--- src/rtl/gradient_pkg.sv ---
// gradient_pkg: shared constants, scheduler state type and line-count helper
package gradient_pkg;
  localparam int DATALINE_SIZE = 16;
  localparam int FLOAT_SIZE = 32;
  typedef enum logic {IDLE, STREAM} sched_state_t;
  // ceil(n / 2^lg) computed in 33 bits so n near 2^32 cannot wrap
  function automatic logic [32:0] lines_for_n(input logic [31:0] n, input int unsigned lg);
    return ({1'b0, n} + ((33'd1 << lg) - 33'd1)) >> lg;
  endfunction
endpackage

--- src/rtl/gradient_credit_counter.sv ---
// gradient_credit_counter: batches in flight, completed gradients, underflow flag
module gradient_credit_counter #(
  parameter int MAX_OUTSTANDING = 4,
  parameter int CNT_WIDTH = 32
) (
  input  logic                 clk,
  input  logic                 rst,
  input  logic                 inc,
  input  logic                 dec,
  output logic [3:0]           outstanding,
  output logic [CNT_WIDTH-1:0] done_count,
  output logic                 err_underflow,
  output logic                 full
);
  logic dec_ok;
  assign dec_ok = dec & (outstanding != 4'd0);
  assign full = outstanding >= 4'(MAX_OUTSTANDING);
  always_ff @(posedge clk or negedge rst)
    if (!rst) begin
      outstanding <= '0;
      done_count <= '0;
      err_underflow <= 1'b0;
    end else begin
      outstanding <= outstanding + 4'(inc) - 4'(dec_ok);
      done_count <= done_count + CNT_WIDTH'(dec_ok);
      if (dec & ~dec_ok) err_underflow <= 1'b1;
    end
endmodule

--- src/rtl/gradient_batch_scheduler.sv ---
// gradient_batch_scheduler: frames rx datalines into N-sized batches for the gradient calculator.
// Optional stall watchdog (err_timeout) enabled by defining GRAD_SCHED_TIMEOUT_EN.
module gradient_batch_scheduler #(
  parameter int DATALINE_SIZE = 16,
  parameter int DATA_WIDTH = 512,
  parameter int MAX_OUTSTANDING = 4,
  parameter int CNT_WIDTH = 32,
  parameter int TIMEOUT_CYCLES = 65535
) (
  input  logic                  clk,
  input  logic                  rst,
  input  logic [31:0]           cfg_n,
  input  logic                  cfg_valid,
  output logic                  cfg_ready,
  input  logic [DATA_WIDTH-1:0] s_axis_rx_data_TDATA,
  input  logic                  s_axis_rx_data_TVALID,
  output logic                  s_axis_rx_data_TREADY,
  output logic [DATA_WIDTH-1:0] m_axis_tx_data_TDATA,
  output logic                  m_axis_tx_data_TVALID,
  output logic                  m_axis_tx_data_TLAST,
  input  logic                  m_axis_tx_data_TREADY,
  output logic [31:0]           m_N,
  input  logic                  grad_TVALID,
  output logic [3:0]            outstanding,
  output logic [CNT_WIDTH-1:0]  done_count,
  output logic                  busy,
`ifdef GRAD_SCHED_TIMEOUT_EN
  output logic                  err_timeout,
`endif
  output logic                  err_zero_n,
  output logic                  err_underflow
);
  import gradient_pkg::*;
  sched_state_t state, state_nxt;
  logic [31:0] line_cnt, lines_total;
  logic hs, last, accept, full, timeout;
  always_comb begin
    busy = state == STREAM;
    cfg_ready = rst & ~busy & ~full;
    s_axis_rx_data_TREADY = busy & m_axis_tx_data_TREADY;
    m_axis_tx_data_TVALID = busy & s_axis_rx_data_TVALID;
    m_axis_tx_data_TDATA = s_axis_rx_data_TDATA;
    m_axis_tx_data_TLAST = busy & (line_cnt == lines_total - 32'd1);
    hs = m_axis_tx_data_TVALID & m_axis_tx_data_TREADY;
    last = hs & m_axis_tx_data_TLAST;
    accept = cfg_valid & cfg_ready & (cfg_n != 32'd0);
    state_nxt = busy ? ((last | timeout) ? IDLE : STREAM) : (accept ? STREAM : IDLE);
  end
  always_ff @(posedge clk or negedge rst)
    if (!rst) begin
      state <= IDLE;
      line_cnt <= '0;
      lines_total <= '0;
      m_N <= '0;
      err_zero_n <= 1'b0;
    end else begin
      state <= state_nxt;
      if (accept) begin
        m_N <= cfg_n;
        lines_total <= 32'(lines_for_n(cfg_n, $clog2(DATALINE_SIZE)));
      end
      if (cfg_valid & cfg_ready & (cfg_n == 32'd0)) err_zero_n <= 1'b1;
      line_cnt <= (accept | last | timeout) ? '0 : line_cnt + 32'(hs);
    end
`ifdef GRAD_SCHED_TIMEOUT_EN
  logic [15:0] stall;
  assign timeout = busy & ~hs & (stall == 16'(TIMEOUT_CYCLES - 1));
  always_ff @(posedge clk or negedge rst)
    if (!rst) begin
      stall <= '0;
      err_timeout <= 1'b0;
    end else begin
      stall <= (busy & ~hs & ~timeout) ? stall + 16'd1 : '0;
      if (timeout) err_timeout <= 1'b1;
    end
`else
  assign timeout = 1'b0;
`endif
  gradient_credit_counter #(.MAX_OUTSTANDING(MAX_OUTSTANDING), .CNT_WIDTH(CNT_WIDTH)) u_credit (
    .clk(clk),
    .rst(rst),
    .inc(last),
    .dec(grad_TVALID),
    .outstanding(outstanding),
    .done_count(done_count),
    .err_underflow(err_underflow),
    .full(full)
  );
endmodule

--- config.mk ---
export PLATFORM = ihp-sg13g2
export DESIGN_NAME = gradient_batch_scheduler
export DESIGN_NICKNAME = d
export VERILOG_FILES = /design/src/rtl/gradient_pkg.sv /design/src/rtl/gradient_credit_counter.sv /design/src/rtl/gradient_batch_scheduler.sv
export SDC_FILE = /design/constraint.sdc
export NUM_CORES = 1
export LEC_CHECK = 0
export BUFFER_PORTS_ARGS = -buffer_cell sg13g2_buf_2
export CAP_MARGIN = 40
export CORE_AREA = 18 18 366 369
export DETAILED_ROUTE_END_ITERATION = 7
export DIE_AREA = 0 0 384 387
export MAX_ROUTING_LAYER = Metal4
export PLACE_DENSITY = 0.46
export SYNTH_ARGS = -nofsm -noshare
export SYNTH_HDL_FRONTEND = slang
export SYNTH_SLANG_ARGS = --single-unit
--- constraint.sdc ---
create_clock -name clk -period 4.2 [get_ports clk]
set_input_delay 0.84 -clock clk [delete_from_list [all_inputs] [get_ports clk]]
set_output_delay 0.84 -clock clk [all_outputs]
set_load 0.02 [all_outputs]
==> out/qor.csv, run 1 <==
stage,metric,value,unit
min_path,whs_endpoint,u_credit.done_count[31]$_DFF_PN0_,
clock_tree,clkSinkCount,132,
global_route,grt_first_pass_wirelength,80700,µm
min_path,min_path_type,reg2reg,
global_route,grt_max_degree,17,
routing,drcViolationCount,0,
routing,drt_iter0_markers,344,
setup_path,reg2reg_depth,12,
power_and_ir_drop,power_density,279,mW/mm²
timing,finalMaxSlewViolations,0,
finish,final_cell_mix,"dfrbpq_1 (132), buf_2 (112), nand2_1 (74)",
placed_design,dp_hpwl,50200,µm
min_path,holdPathStages,1,
flow_run,cap_violations,0,
finish,final_cell_count_no_fill,913,
outcome,outcome,"complete, but fails checks",
floorplanning,tap_cells,0,
placed_design,place_area,0.0141,mm²
floorplanning,fp.dieW,384,µm
yosys,ys_ff_latch,132,
setup_path,start_kind,flop,
clock_tree,insertion_delay,0.31,ns
yosys,yosysSeqAreaShare,38.1,%
yosys,ys_types,36,
setup_path,path_cells,"nor4_2, nand4_1, buf_1, nor4_1, mux2_1, a21oi_1, nand4_1, inv_1, buf_2",
clock_tree,cts_setup_buffers,0,
finish,n_antenna_cell,0,
clock_tree,cts.path.max_buffers,3,
global_route,antenna_found_initial,0,
clock_tree,cts_buffers,49,
routing,drtPass1Iterations,4,
timing,finalSetupTns,0,ns
power_and_ir_drop,p_leak,6.63,µW
floorplanning,ioPinCount,1137,
yosys,synth_top_area_cell,dfrbpq_1,
yosys,syn_avg_cell_area,13.4,µm²
setup_path,crit_top_cell,nand4_1,
timing,layout_min_cycle_time,3.37,ns
yosys,syn_nets,1817,
timing,relSlewSlack,81.8,%
global_route,grt_pass1_vias,7137,
setup_path,worstPathArrival,2.53,ns
timing,drv_fanout,1,
finish,final_area,0.0164,mm²
finish,area_growth,-3.67,%
timing,tightest_slew,0.457,ns
routing,wire_per_inst,68.9,µm
timing,max_freq,0.296,GHz
timing,grt_setup_unrepaired,false,
yosys,syn_area,0.0170,mm²
placed_design,post-place-cells,860,
clock_tree,cts_resized,0,
clock_tree,clk_pin_slew,0.02,ns
yosys,synth_top_area_share,38.1,%
placed_design,gp_congestion,0.636,
placed_design,portBuffers,112,
finish,drive_gt1_share,19.5,%
routing,post_drt_via_cell_ratio,7.14,
routing,vias,6517,
timing,finalSetupViolations,0,
clock_tree,cts_tree,built,
routing,ant_nets,0,
floorplanning,die_area,0.149,mm²
timing,hold_viol_final,0,
timing,timing.hold.ws,0.278,ns
setup_path,criticalPathCategory,reg2out,
power_and_ir_drop,ir_worst_vdd,0.00273,V
setup_path,r2r_slack,1.20,ns
floorplanning,core_region_area,0.121,mm²
setup_path,cp_top_family,simple AND/OR/NAND/NOR gates,
finish,fin_nets,1461,
min_path,min-delay-start,u_credit.done_count[31]$_DFF_PN0_,
yosys,ys_warn_count,1,
floorplanning,die_height,387,µm
finish,nFillCells,8813,
floorplanning,initial_core_util,14.1,%
setup_path,max_stage_delay,0.40,ns
setup_path,cpMaxStageDelayCell,nand4_1,
setup_path,cp.required,3.36,ns
finish,layout_commonest_cell,dfrbpq_1,
routing,drt_wl_total,62900,µm
clock_tree,hold_buffers,0,
yosys,synth_cells,1267,
timing,fin_crit_sh,80.3,%
setup_path,r2r_start,lines_total[0]$_DFFE_PN0P_,
global_route,grt_usage,7.49,%
timing,clock-skew-final,0.0197,ns
clock_tree,cts_htree_levels,5,
outcome,violations,fanout limit,
setup_path,r2r_end,line_cnt[21]$_DFF_PN0_,
clock_tree,root_buffer,buf_16,
yosys,synth_area_leaders,"dfrbpq_1 (38%), buf_1 (24%), xnor2_1 (5.7%)",
setup_path,cp-end-kind,primary output,
floorplanning,num_rows,92,
setup_path,cp_num_buf_inv,3,
setup_path,crit_fanout,8,
global_route,grt-ovfl-total,0,
state kept, by name, summed over array words and instances (netlist names):
signal,flops
busy,1
err_zero_n,1
line_cnt,32
lines_total,29
m_N,32
u_credit.done_count,32
u_credit.err_underflow,1
u_credit.outstanding,4
worst register-to-register path, stage by stage (launching register included):
cell and delay, ns:
dfrbpq_1 0.23, nor4_2 0.30, nand4_1 0.36, buf_1 0.21, nor4_1 0.18, mux2_1 0.20, a21oi_1 0.10, nand4_1 0.40
nand2b_2 0.29, nand2_2 0.13, buf_1 0.19, buf_1 0.19, nor2_1 0.07
logic make-up (layout without fill, tap and decap cells):
family	count (synthesis)	in the layout	synth area share (%)
buffers and inverters	591	237	25.7
AND/OR/NAND/NOR	324	324	18.1
flip-flops	132	132	38.1
XOR/XNOR	120	120	10.3
AO/OA/AOI/OAI	58	58	3.37
multiplexers	42	42	4.49
per-layer routing:
metal | track usage, % | wire [µm] | up-vias
Metal1 | - | - | 2993
Metal2 | 7.53 | 19700 | 3185
Metal3 | 10.5 | 33900 | 339
Metal4 | 3.67 | 9360 | 0
Metal5 | - | 0 | -
through the flow:
step	utilization, %	setup WS [ns]	total power (µW)
floorplan	-	1.68	2420
global placement	11.7	1.11	2290
detailed placement	11.7	1.06	2300
CTS	13.5	0.701	4620
global route	13.5	0.453	4730
finish	13.5	0.826	4570
synth_stat cells:
master,count
a21o_1,2
a21oi_1,7
a221oi_1,6
a22oi_1,4
and2_1,22
and3_1,11
and4_1,11
buf_1,554
buf_16,1
buf_2,5
buf_4,3
buf_8,3
dfrbpq_1,132
inv_1,25
mux2_1,42
nand2_1,74
nand2_2,3
nand2b_1,13
nand2b_2,1
nand3_1,20
nand3b_1,4
nand4_1,27
nor2_1,61
nor2_2,1
nor2b_1,11
nor3_1,22
nor3_2,4
nor4_1,17
nor4_2,7
o21ai_1,39
or2_1,3
or3_1,2
or3_2,1
or4_1,9
xnor2_1,67
xor2_1,53
layout make-up:
| class | instances | area [µm²] | share of cell area (%) |
|---|---|---|---|
| multi-input cells | 544 | 6160 | 37.6 |
| clock buffers | 49 | 2220 | 13.6 |
| clock inverters | 4 | 21.8 | 0.133 |
| repair buffers | 159 | 1360 | 8.29 |
| inverters | 25 | 136 | 0.832 |
| flip-flops and latches | 132 | 6470 | 39.5 |
power by group:
| part | total [µW] | internal (µW) | switching, µW |
|---|---|---|---|
| sequential | 1900 | 1830 | 74.1 |
| combinational | 380 | 166 | 213 |
| clock | 2290 | 1690 | 591 |
| total | 4570 | 3680 | 878 |
worst max path at each step:
| stage | from | end | slack (ns) | depth (start not counted) |
|---|---|---|---|---|
| final | lines_total[0]$_DFFE_PN0P_ | m_axis_tx_data_TLAST | 0.83 | 9 |
| after global routing | lines_total[1]$_DFFE_PN0P_ | m_axis_tx_data_TLAST | 0.45 | 9 |
| after CTS | lines_total[0]$_DFFE_PN0P_ | m_axis_tx_data_TLAST | 0.70 | 9 |
| after detailed placement | grad_TVALID | u_credit.done_count[31]$_DFF_PN0_ | 1.06 | 10 |
| after global placement | lines_total[0]$_DFFE_PN0P_ | m_axis_tx_data_TLAST | 1.11 | 9 |
| after floorplan | grad_TVALID | u_credit.done_count[31]$_DFF_PN0_ | 1.68 | 10 |
No activity file was read; power rests on OpenSTA's default activity.
==> run 2: changes to the inputs <==
- CORE_AREA: 18 18 366 369 -> 18 18 373 376
- DIE_AREA: 0 0 384 387 -> 0 0 391 394
- clock period: 4.2 -> 2.9 ns (I/O delays scaled with it)
==> run 2 against run 1 <==
- the flow still finishes with violations (fanout limit)
- via count is 2.6% higher
- core utilization is 0.28 points lower
- setup slack worse by 0.60 ns
- global-route usage decreased by 0.30 points
- register-to-register slack lost 0.63 ns
- sequential power up 45%
- largest power group unchanged
- final area increased by 2.1%
- non-clock buffer count grew 15
- combinational power rose by 49%
- die area grew 3.7%
- critical path depth stayed put
==> out/qor.csv, run 2 (synthesis gave the netlist of run 1 again) <==
stage,metric,value,unit
timing,timing.hold.ws,0.274,ns
timing,fin_crit_sh,92.4,%
outcome,violations,fanout limit,
finish,drive_gt1_share,21.6,%
timing,clock-skew-final,0.0155,ns
placed_design,place_area,0.0144,mm²
setup_path,max_stage_delay,0.33,ns
floorplanning,tap_cells,0,
floorplanning,initial_core_util,13.5,%
placed_design,gp_congestion,0.740,
timing,hold_viol_final,0,
timing,grt_setup_unrepaired,false,
setup_path,cp-end-kind,primary output,
routing,metal4WireLength,3940,µm
timing,layout_min_cycle_time,2.68,ns
routing,drcViolationCount,0,
timing,finalSetupViolations,0,
setup_path,r2r_end,line_cnt[25]$_DFF_PN0_,
clock_tree,hold_buffers,0,
timing,max_freq,0.373,GHz
routing,ant_nets,0,
timing,setup_ws,0.221,ns
global_route,antenna_found_initial,1,
setup_path,worstPathArrival,2.10,ns
setup_path,cp.required,2.32,ns
clock_tree,cts_buffers,49,
routing,post_drt_via_cell_ratio,7.20,
setup_path,r2r_start,lines_total[1]$_DFFE_PN0P_,
clock_tree,clk_pin_slew,0.02,ns
setup_path,cpMaxStageDelayCell,or4_1,
global_route,grt_pass1_vias,7309,
routing,wire_per_inst,67.9,µm
min_path,min_path_type,reg2reg,
finish,top_regs,"line_cnt x32, m_N x32, u_credit.done_count x32",
global_route,grt-ovfl-total,0,
setup_path,start_kind,flop,
finish,nFillCells,9279,
timing,relSlewSlack,84.7,%
global_route,grt_usage,7.19,%
timing,tightest_slew,0.382,ns
outcome,outcome,"complete, but fails checks",
setup_path,crit_fanout,7,
global_route,grt_max_degree,17,
finish,area_growth,-1.62,%
routing,drt_wl_total,63100,µm
routing,route.metal3.wl,37100,µm
placed_design,dp_slack,0.335,ns
clock_tree,insertion_delay,0.30,ns
min_path,whs_endpoint,u_credit.done_count[31]$_DFF_PN0_,
timing,finalMaxSlewViolations,0,
setup_path,reg2reg_depth,12,
floorplanning,die_height,394,µm
clock_tree,cts_tree,built,
finish,post-route-util,13.3,%
timing,drv_fanout,1,
floorplanning,core_region_area,0.126,mm²
finish,layout_commonest_cell,dfrbpq_1,
min_path,min-delay-start,u_credit.done_count[31]$_DFF_PN0_,
timing,finalSetupTns,0,ns
routing,drtPass1Iterations,6,
routing,drt-metal2-wl,22000,µm
clock_tree,cts.path.max_buffers,3,
finish,final_cell_mix,"dfrbpq_1 (132), buf_2 (117), nand2_1 (74)",
global_route,grt_first_pass_wirelength,81300,µm
routing,vias,6686,
power_and_ir_drop,p_leak,6.92,µW
clock_tree,cts_htree_levels,5,
routing,drt_iter0_markers,377,
power_and_ir_drop,power_density,396,mW/mm²
setup_path,cp_num_buf_inv,3,
clock_tree,clkSinkCount,132,
flow_run,cap_violations,0,
setup_path,crit_top_cell,buf_2,
finish,final_area,0.0167,mm²
min_path,holdPathStages,1,
setup_path,r2r_slack,0.57,ns
clock_tree,root_buffer,buf_16,
setup_path,criticalPathCategory,reg2out,
floorplanning,num_rows,94,
floorplanning,ioPinCount,1137,
finish,fin_nets,1476,
floorplanning,fp.dieW,391,µm
floorplanning,die_area,0.154,mm²
placed_design,portBuffers,112,
placed_design,dp_hpwl,53200,µm
setup_path,cp_top_family,simple AND/OR/NAND/NOR gates,
setup_path,path_cells,"or4_1, nor4_2, mux2_1, a221oi_1, and4_1, nand4_1, buf_2, inv_1, buf_2",
power_and_ir_drop,ir_worst_vdd,0.00490,V
## run 2: cell types whose count changed in the layout (fill, tap and decap cells not counted), sizes merged
cell / delta
antennanp: +1
buf: +15
## run 2: where the power goes
group          switching [µW]  internal (µW)
Combinational             321            246
Clock                     847           2450
Sequential                102           2650
## run 2: worst reg2reg max path: cells and delay by family (launching register included)
family	cells	stage delay [ns]
AOI/OAI and AO/OA	1	0.19
buffers and inverters	3	0.39
DFF	1	0.23
muxes	1	0.22
and+or+nand+nor	7	1.17
## run 2: layout make-up
class | count | area (µm²) | share of cell area (%)
Sequential cell | 132 | 6470 | 38.7
Multi-Input combinational cell | 544 | 6180 | 37.0
Clock buffer | 49 | 2220 | 13.3
Timing Repair Buffer | 174 | 1680 | 10.0
Inverter | 25 | 136 | 0.814
Clock inverter | 4 | 21.8 | 0.130
Antenna cell | 1 | 5.44 | 0.0326
## run 2: worst max path at each step
stage,start,to,slack (ns),cells after the start
after floorplan,grad_TVALID,u_credit.done_count[31]$_DFF_PN0_,0.64,10
after global placement,cfg_n[3],lines_total[28]$_DFFE_PN0P_,0.41,10
after detailed placement,grad_TVALID,u_credit.done_count[31]$_DFF_PN0_,0.34,10
after CTS,lines_total[10]$_DFFE_PN0P_,m_axis_tx_data_TLAST,0.04,10
after global routing,lines_total[0]$_DFFE_PN0P_,m_axis_tx_data_TLAST,0.01,10
final,lines_total[1]$_DFFE_PN0P_,m_axis_tx_data_TLAST,0.22,9
## run 2: per-layer routing
layer | part of all wire, % | GRT usage (%)
Metal5 | 0 | -
Metal4 | 6.2 | 1.44
Metal2 | 35 | 7.82
Metal3 | 59 | 11.2
## run 2: repair_timing
| item | CTS | global route |
|---|---|---|
| setup endpoints to repair | 0 | 1 |
| hold endpoints to repair | 0 | 0 |
| setup buffers | 0 | 2 |
| resized for setup | 0 | 3 |
## run 2: metrics by stage
stage	power (µW)	std cells
finish	6620	929
global route	6860	929
CTS	6690	926
detailed placement	3350	873
global placement	3340	873
floorplan	3510	1267
==> run 3: changes to the inputs <==
- PLACE_DENSITY: 0.46 -> 0.44
==> run 3 against run 2 <==
- the run still ends with fanout limit unresolved
- clock-buffer cell count stayed put
- non-clock buffer count is 1 lower
- register-to-register slack hardly changed
- final cell count is 0.11% lower
- clock skew is 0.0012 ns higher
- worst hold slack better by 0.012 ns
- critical path depth is 2 higher
- clock power hardly changed
- critical path type unchanged
- critical endpoint unchanged
==> out/qor.csv, run 3 (synthesis gave the netlist of run 1 again) <==
stage,metric,value,unit
global_route,grt_pass1_vias,6938,
routing,drt_wl_total,51600,µm
finish,drive_gt1_share,21.4,%
outcome,violations,fanout limit,
power_and_ir_drop,p_int,5340,µW
floorplanning,fp.dieW,391,µm
setup_path,worstPathArrival,2.10,ns
timing,layout_min_cycle_time,2.68,ns
power_and_ir_drop,ir_worst_vdd,0.00438,V
global_route,grt_max_degree,17,
floorplanning,tap_cells,0,
timing,finalMaxSlewViolations,0,
outcome,outcome,"complete, but fails checks",
clock_tree,insertion_delay,0.30,ns
finish,final_cell_count_no_fill,928,
finish,ff_latch_area,0.00647,mm²
power_and_ir_drop,p_leak,6.93,µW
routing,drtPass1Iterations,4,
finish,nFillCells,9245,
placed_design,dp_hpwl,43400,µm
floorplanning,ioPinCount,1137,
finish,fin_nets,1475,
routing,highest_layer,Metal4,
timing,finalSetupTns,0,ns
finish,post-route-util,13.2,%
global_route,grt-ovfl-total,0,
power_and_ir_drop,pwr-share-seq,41.6,%
finish,area_growth,-2.17,%
power_and_ir_drop,power_density,397,mW/mm²
routing,wire_per_inst,55.6,µm
global_route,grt_first_pass_wirelength,68800,µm
placed_design,gp_congestion,0.648,
routing,drt-metal2-wl,19100,µm
routing,post_drt_via_cell_ratio,6.85,
setup_path,crit_fanout,8,
placed_design,place_area,0.0143,mm²
timing,max_freq,0.372,GHz
power_and_ir_drop,p_comb_share,8.4,%
timing,drv_fanout,1,
clock_tree,clk_pin_slew,0.02,ns
timing,relSlewSlack,85.6,%
routing,route.metal3.wl,31600,µm
global_route,antenna_found_initial,1,
clock_tree,cts.path.max_buffers,3,
placed_design,portBuffers,112,
finish,final_cell_mix,"dfrbpq_1 (132), buf_2 (121), nand2_1 (74)",
timing,fin_crit_sh,92.6,%
power_and_ir_drop,p_sw,1260,µW
floorplanning,num_rows,94,
power_and_ir_drop,switching_share,19.1,%
timing,hold_viol_final,0,
finish,final_area,0.0166,mm²
timing,clock-skew-final,0.0167,ns
finish,layout_commonest_cell,dfrbpq_1,
floorplanning,die_area,0.154,mm²
floorplanning,die_height,394,µm
timing,finalSetupViolations,0,
clock_tree,cts_buffers,49,
setup_path,cp-end-kind,primary output,
routing,drt_iter0_markers,268,
floorplanning,core_region_area,0.126,mm²
clock_tree,root_buffer,buf_16,
setup_path,criticalPathCategory,reg2out,
finish,top_regs,"line_cnt x32, m_N x32, u_credit.done_count x32",
global_route,grt_usage,5.95,%
placed_design,post-place-cells,868,
routing,vias,6356,
min_path,min_path_type,reg2reg,
setup_path,cp.required,2.32,ns
floorplanning,initial_core_util,13.5,%
finish,multiInputGateArea,0.00618,mm²
setup_path,start_kind,flop,
routing,ant_nets,0,
clock_tree,cts_htree_levels,5,
clock_tree,clkSinkCount,132,
timing,tightest_slew,0.361,ns
clock_tree,cts_tree,built,
power_and_ir_drop,power_frac_clock,50.0,%
timing,grt_setup_unrepaired,false,
flow_run,cap_violations,0,
routing,drcViolationCount,0,
routing,metal4WireLength,879,µm
[run 3: cell count changes in the layout (fill, tap and decap cells not counted), sizes merged]
cell  previous run  this run
buf            223       222
[run 3: path summary, 6_finish.rpt]
check / from / endpoint / slack (ns) / cells after the start
max: lines_total[1]$_DFFE_PN0P_ / m_axis_tx_data_TLAST / 0.22 / 11
min: m_N[27]$_DFFE_PN0P_ / m_N[27]$_DFFE_PN0P_ / 0.29 / 2
max reg2reg: lines_total[1]$_DFFE_PN0P_ / line_cnt[26]$_DFF_PN0_ / 0.56 / 14
min reg2reg: m_N[27]$_DFFE_PN0P_ / m_N[27]$_DFFE_PN0P_ / 0.29 / 2
max in group asynchronous: rst / m_N[23]$_DFFE_PN0P_ / 1.30 / 5
min in group asynchronous: rst / line_cnt[17]$_DFF_PN0_ / 0.77 / 2
[run 3: layer usage]
layer,vias to the layer above,track usage [%]
Metal1,3018,-
Metal2,3190,6.95
Metal3,148,9.57
Metal4,0,0.366
Metal5,-,-
[run 3: layout make-up]
cell class              count  share of cell area, %
flip-flops and latches    132                   38.9
multi-input cells         544                   37.2
clock buffers              49                   13.4
repair buffers            173                   9.54
inverters                  25                  0.819
clock inverters             4                  0.131
diodes                      1                 0.0328
[run 3: repair_timing]
| action | CTS | global route |
|---|---|---|
| setup buffers | 2 | 4 |
| setup endpoints to repair | 1 | 1 |
| hold buffers | 0 | 0 |
| pin swaps | 1 | 3 |
| gates resized for setup | 1 | 2 |
[run 3: critical path, cell delays in order (launching register included)]
cell      delay, ns
dfrbpq_1       0.23
nor4_2         0.24
nand4_1        0.16
buf_2          0.13
buf_1          0.15
or4_1          0.23
and4_1         0.11
nor3_2         0.09
nand4_1        0.15
buf_2          0.16
inv_1          0.05
buf_2          0.10
[run 3: power groups by stage]
stage               combinational, µW  sequential, µW  clock (µW)
floorplan                         738            2770           0
global placement                  552            2760           0
detailed placement                556            2760           0
CTS                               559            2750        3360
global route                      614            2770        3460
finish                            553            2750        3310
[run 3: per-stage QoR]
| step | hold WS, ns | total power [µW] | setup slack, ns |
|---|---|---|---|
| 6_report | 0.285 | 6610 | 0.215 |
| 5_1_grt | 0.304 | 6840 | 0.0192 |
| 4_1_cts | 0.285 | 6670 | 0.0360 |
| 3_5_place_dp | 0.280 | 3320 | 0.222 |
| 3_3_place_gp | 0.279 | 3310 | 0.261 |
| 2_1_floorplan | 0.273 | 3510 | 0.643 |
